### config.mk
export PLATFORM = asap7
export DESIGN_NAME = scene_restoration_pipe
export DESIGN_NICKNAME = d
export VERILOG_FILES = /design/src/rtl/scene_restoration_pipe.sv
export SDC_FILE = /design/constraint.sdc
export NUM_CORES = 1
export LEC_CHECK = 0
export ABC_AREA = 0
export CORE_MARGIN = 2
export CORE_UTILIZATION = 55
export CORNER = BC
export DETAILED_ROUTE_END_ITERATION = 8
export DONT_BUFFER_PORTS = 1
export GPL_TIMING_DRIVEN = 0
export PLACE_DENSITY = 0.81
export SETUP_SLACK_MARGIN = 2.0
export SLEW_MARGIN = 20
export SYNTH_ARGS = -nofsm -noshare
export SYNTH_HDL_FRONTEND = slang
export SYNTH_HIERARCHICAL = 1
export SYNTH_MINIMUM_KEEP_SIZE = 0
export SYNTH_SLANG_ARGS = --single-unit
### constraint.sdc
# times in ps, capacitances in fF
create_clock -name clk -period 903 [get_ports clk]
set_clock_uncertainty 5 [all_clocks]
set_input_delay 45.15 -clock clk [delete_from_list [all_inputs] [get_ports clk]]
set_output_delay 45.15 -clock clk [all_outputs]
set_load 2 [all_outputs]
### src/rtl/scene_restoration_pipe.sv
// Scene-radiance restoration J = A + (I - A) * t_inv, three-stage valid/ready pipeline
// with per-channel clamping, bypass and per-frame clip statistics.

module scene_restoration_lane #(
    parameter int PIX_W  = 8,
    parameter int T_W    = 12,
    parameter int T_FRAC = 8
) (
    input  logic             clk,
    input  logic             rst,
    input  logic             en,
    input  logic [PIX_W-1:0] hazy,
    input  logic [PIX_W-1:0] air,
    input  logic [T_W-1:0]   t1,
    input  logic             byp2,
    output logic [PIX_W-1:0] res,
    output logic             clip_hi,
    output logic             clip_lo
);
    localparam int P_W = PIX_W + T_W;
    localparam int W   = P_W + 1;

    logic [PIX_W:0]   d, d_neg;
    logic             sgn1, sgn2;
    logic [PIX_W-1:0] mag1, a1, i1, a2, i2;
    logic [P_W-1:0]   p2;
    logic [W-1:0]     m, r;
    logic             hi_n, lo_n;
    logic [PIX_W-1:0] res_n;

    assign d     = {1'b0, hazy} - {1'b0, air};
    assign d_neg = -d;

    // Rounded magnitude of the correction, then A +/- m; the extra top bits of r
    // carry overflow (positive side) or borrow (negative side) for clamping.
    always_comb begin
        m     = ({1'b0, p2} + W'(2 ** (T_FRAC - 1))) >> T_FRAC;
        r     = sgn2 ? (W'(a2) - m) : (W'(a2) + m);
        hi_n  = ~sgn2 & (|r[W-1:PIX_W]);
        lo_n  = sgn2 & r[W-1];
        res_n = r[PIX_W-1:0];
        if (hi_n) res_n = '1;
        if (lo_n) res_n = '0;
    end

    always_ff @(posedge clk) begin
        if (rst) begin
            sgn1 <= 1'b0; mag1 <= '0; a1 <= '0; i1 <= '0;
            sgn2 <= 1'b0; p2 <= '0; a2 <= '0; i2 <= '0;
            res <= '0; clip_hi <= 1'b0; clip_lo <= 1'b0;
        end else if (en) begin
            sgn1 <= d[PIX_W];
            mag1 <= d[PIX_W] ? d_neg[PIX_W-1:0] : d[PIX_W-1:0];
            a1   <= air;
            i1   <= hazy;
            sgn2 <= sgn1;
            p2   <= P_W'(mag1) * P_W'(t1);
            a2   <= a1;
            i2   <= i1;
            if (byp2) begin
                res     <= i2;
                clip_hi <= 1'b0;
                clip_lo <= 1'b0;
            end else begin
                res     <= res_n;
                clip_hi <= hi_n;
                clip_lo <= lo_n;
            end
        end
    end
endmodule

module scene_restoration_pipe #(
    parameter int PIX_W  = 8,
    parameter int NCH    = 3,
    parameter int T_W    = 12,
    parameter int T_FRAC = 8,
    parameter int CNT_W  = 20
) (
    input  logic                 clk,
    input  logic                 rst,
    input  logic                 in_valid,
    output logic                 in_ready,
    input  logic                 in_sof,
    input  logic                 bypass,
    input  logic [NCH*PIX_W-1:0] hazy_i,
    input  logic [NCH*PIX_W-1:0] air_i,
    input  logic [T_W-1:0]       t_inv_i,
    output logic                 out_valid,
    input  logic                 out_ready,
    output logic                 out_sof,
    output logic [NCH*PIX_W-1:0] dehazed_o,
    output logic [CNT_W-1:0]     clip_hi_cnt,
    output logic [CNT_W-1:0]     clip_lo_cnt
);
    localparam int STAGES = 3;

    logic [STAGES:1]             vld_pipe, sof_pipe;
    logic                        byp1, byp2;
    logic [T_W-1:0]              t1;
    logic                        en, xfer;
    logic [NCH-1:0][PIX_W-1:0]   res_lane;
    logic [NCH-1:0]              hi_vec, lo_vec;
    logic [CNT_W:0]              hi_beat, lo_beat, hi_acc, lo_acc;
    logic [CNT_W-1:0]            hi_nxt, lo_nxt;

    assign en        = ~(vld_pipe[STAGES] & ~out_ready);
    assign in_ready  = en;
    assign out_valid = vld_pipe[STAGES];
    assign out_sof   = sof_pipe[STAGES];
    assign dehazed_o = res_lane;
    assign xfer      = vld_pipe[STAGES] & out_ready;

    always_ff @(posedge clk) begin
        if (rst) begin
            vld_pipe <= '0;
            sof_pipe <= '0;
            byp1     <= 1'b0;
            byp2     <= 1'b0;
            t1       <= '0;
        end else if (en) begin
            vld_pipe <= {vld_pipe[STAGES-1:1], in_valid};
            sof_pipe <= {sof_pipe[STAGES-1:1], in_valid & in_sof};
            byp1     <= bypass;
            byp2     <= byp1;
            t1       <= t_inv_i;
        end
    end

    for (genvar c = 0; c < NCH; c++) begin : g_lane
        scene_restoration_lane #(.PIX_W(PIX_W), .T_W(T_W), .T_FRAC(T_FRAC)) u_lane (
            .clk     (clk),
            .rst     (rst),
            .en      (en),
            .hazy    (hazy_i[c*PIX_W +: PIX_W]),
            .air     (air_i[c*PIX_W +: PIX_W]),
            .t1      (t1),
            .byp2    (byp2),
            .res     (res_lane[c]),
            .clip_hi (hi_vec[c]),
            .clip_lo (lo_vec[c])
        );
    end

    // An SOF transfer restarts the frame's tally with its own clips; saturate otherwise.
    always_comb begin
        hi_beat = '0;
        lo_beat = '0;
        for (int c = 0; c < NCH; c++) begin
            hi_beat = hi_beat + (CNT_W+1)'(hi_vec[c]);
            lo_beat = lo_beat + (CNT_W+1)'(lo_vec[c]);
        end
        hi_acc = out_sof ? hi_beat : ({1'b0, clip_hi_cnt} + hi_beat);
        lo_acc = out_sof ? lo_beat : ({1'b0, clip_lo_cnt} + lo_beat);
        hi_nxt = hi_acc[CNT_W] ? '1 : hi_acc[CNT_W-1:0];
        lo_nxt = lo_acc[CNT_W] ? '1 : lo_acc[CNT_W-1:0];
    end

    always_ff @(posedge clk) begin
        if (rst) begin
            clip_hi_cnt <= '0;
            clip_lo_cnt <= '0;
        end else if (xfer) begin
            clip_hi_cnt <= hi_nxt;
            clip_lo_cnt <= lo_nxt;
        end
    end
endmodule

==> results.py <==
metrics = {
    "placed_design": {
        "dp.cells": 3243,
        "io_buffers": 0,
        "place_congestion": 0.5948,
        "place_hpwl_microns": 6157,
    },
    "synth": {
        "synth_top_area_cell": "DFFHQNx1",
        "synth_top_area_share_pct": 20.59,
        "synth_seq_cells": 255,
        "syn_area_per_cell_sq_um": 0.1201,
        "synth_cells": 3007,
        "syn-num-nets": 3260,
        "ys_seq_area_share_pct": 20.59,
        "ys_types": 43,
        "synth.area.top_cells": "DFFHQNx1, FAx1, OA211x2",
        "syn_area_sq_um": 361.2,
        "yosysWarnings": 35,
    },
    "cells_and_area": {
        "fin_cells": 3408,
        "syn2layout_area_growth_pct": 6.657,
        "fin_util_pct": 59.42,
        "final_nets": 3415,
        "antenna_cells": 0,
        "drive_gt1_share_pct": 45.37,
    },
    "floorplan": {
        "die_width_microns": 29.63,
        "fp.dieH_microns": 29.63,
        "ioPinCount": 133,
        "coreArea_sq_um": 648.3,
        "floorplan.die_area_sq_um": 877.6,
        "start_util_pct": 55.71,
        "rows": 94,
    },
    "clock_network": {
        "clk_pin_slew_worst_paths_ps": 18,
        "cts_max_level": 1,
        "clockRootBuffer": "BUFx8",
        "clk_latency_ps": 68,
        "cts.path.max_buffers": 3,
        "cts.sinks": 255,
        "hold_buffers": 137,
        "ctsResizeCount": 0,
        "cts_setup_buffers": 0,
        "cts_buffers": 16,
        "cts_tree": "built",
    },
    "pwr": {
        "finalPower_uw": 2154,
        "p_switching_uw": 836.9,
        "power.density_nw_per_um2": 5593,
        "power_frac_comb_pct": 56.9,
        "swShare_pct": 38.85,
        "p_seq_share_pct": 26.6,
        "cellLeakagePower_uw": 0.2739,
        "clockPowerShare_pct": 16.5,
        "internal_power_uw": 1317,
        "irDropWorstVdd_uv": 2340,
    },
    "timing": {
        "period_needed_ps": 577.5,
        "tightestPinTransition_ps": 150.7,
        "finalHoldViolations": 0,
        "max-slew-margin-rel_pct": 52.92,
        "fin_setup_tns_ps": 0,
        "slew_violations": 0,
        "rsz0062_at_grt": "false",
        "fin_crit_sh_pct": 63.96,
        "fmax_ghz": 1.732,
        "setup_viol": 0,
        "hold_ws_ps": 3.993,
    },
    "status": {
        "status": "finished clean",
    },
    "run": {
        "maxCapViolCount": 0,
    },
    "setup_path": {
        "r2r_start": "g_lane[0].u_lane/mag1[3]",
        "critPathKind": "reg -> reg",
        "worst_setup_path_end_kind": "flop",
        "crit_path_max_fanout": 10,
        "critPathLaunchType": "flop",
        "cp.arrival_ps": 637,
        "required_ps": 962,
        "startpoint": "g_lane[0].u_lane/mag1[3]",
    },
    "drt": {
        "dr_total_vias": 26682,
        "first_iter_violations": 715,
        "viasPerCell": 7.829,
        "drt_wl_total_microns": 7952,
        "firstDrtPassIters": 4,
        "wl_per_cell_microns": 2.333,
        "drc": 0,
        "detail-route-antenna-nets": 0,
    },
    "min_path": {
        "min_path_type": "in -> reg",
        "hp-start": "rst",
    },
    "global_route": {
        "grt_use_total_pct": 10.72,
        "grt_pass1_vias": 25083,
        "grt_max_degree": 28,
        "grt_overflow_total": 0,
        "grt_pass1_wl_microns": 12570,
    },
}
## synth_stat cells (all sizes together)
cell,count
OR5,17
NAND3,9
XOR2,81
AND2,287
AOI211,16
OA22,9
AND4,7
BUF,186
NOR2,55
OA31,16
NAND2,268
OAI21,35
AO22,12
FA,187
DFFHQN,255
NOR3,13
OR3,117
OAI22,3
AO21,91
OA211,245
AO221,30
OR2,85
INV,478
OR4,39
AO32,21
AOI221,24
AOI21,26
MAJ,51
XNOR2,165
OA21,122
AO211,21
AND3,36
## per-layer routing
layer | global-route usage [%] | routed length [microns] | share of wire [%]
M7 | 0 | 0 | 0
M6 | 0 | 0 | 0
M5 | 2.032 | 285 | 3.6
M4 | 2.273 | 918 | 12
M3 | 23.83 | 4157 | 52
M2 | 23.47 | 2591 | 33
## area by class of cell
| type | instances | area, sq um |
|---|---|---|
| fillers | 3143 | 263.1 |
| repair buffers | 137 | 9.987 |
| multi-input cells | 2088 | 251.5 |
| inverters | 478 | 20.92 |
| clock inverters | 8 | 1.691 |
| flip-flops and latches | 255 | 74.36 |
| well taps | 236 | 6.882 |
| plain buffers | 186 | 14.41 |
| clock buffers | 20 | 5.482 |
## kinds of logic (layout without fill, tap and decap cells)
group                      count (synthesis)  after routing  synth area share [%]
and+or+nand+nor                          933            933                 23.45
adders and majority gates                238            238                 12.42
buffers and inverters                    664            829                 9.782
xor gates and xnor gates                 246            246                 10.95
DFF                                      255            255                 20.59
AOI/OAI and AO/OA                        671            671                 22.81
## power groups by stage
stage,Clock (uW),Combinational [uW],Sequential (uW)
finish,355,1230,573
floorplan,0,1100,577
detailed placement,0,1200,587
global route,368,1270,576
global placement,0,1190,586
CTS,356,1220,573
## layout by cell type, fill, tap and decap left out, types with 7 or more instances in the layout
cell type and n:
AND2x2 286, AND3x1 36, AND4x1 7, AO211x2 21, AO21x1 88, AO221x1 30, AO22x1 12, AO32x1 21
AOI211x1 16, AOI21x1 26, AOI221x1 24, BUFx16f 14, BUFx2 307, BUFx6f 10, DFFHQNx1 255, FAx1 187
INVx1 477, MAJx2 51, NAND2x1 268, NAND3x1 9, NOR2x1 55, NOR3x1 13, OA211x2 245, OA21x2 122
OA22x2 9, OA31x2 16, OAI21x1 35, OR2x2 83, OR3x1 111, OR4x1 37, OR5x1 17, XNOR2x2 159
XOR2x2 81
## critical path: stages, from the launching register on
cell and delay, ps:
DFFHQNx1 58, INVx1 23, BUFx2 29, AND2x2 23
FAx1 29, INVx1 14, FAx1 31, INVx1 13
FAx1 29, INVx1 14, FAx1 68, XOR2x2 39
NAND2x1 7, OR3x1 24, AO211x2 18, OA21x2 22
OA21x2 22, MAJx2 24, OA21x2 21, OR4x1 25
OA211x2 27
## metrics by stage
stage               instance area, sq um  worst slack [ps]
floorplan                          361.2             376.9
global placement                   368.0             331.0
detailed placement                 368.0             324.2
CTS                                385.2             328.2
global route                       385.2             303.9
finish                             385.2             325.5
## sequential cells by signal, summed over array words and instances, names as in the netlist, 12 cells and up
name	flops
clip_hi_cnt	20
g_lane.u_lane/a2	24
t1	12
clip_lo_cnt	20
g_lane.u_lane/mag1	24
g_lane.u_lane/a1	24
g_lane.u_lane/p2	39
g_lane.u_lane/i2	24
g_lane.u_lane/res	24
g_lane.u_lane/i1	24
## final timing paths
path                              to  slack (ps)  cells past startpoint
min          g_lane[2].u_lane/p2[19]           4                      2
max reg2reg  g_lane[0].u_lane/p2[18]         325                     20
max          g_lane[0].u_lane/p2[18]         325                     20
min reg2reg              vld_pipe[3]          33                      1
No activity file was read; power rests on OpenSTA's default activity.
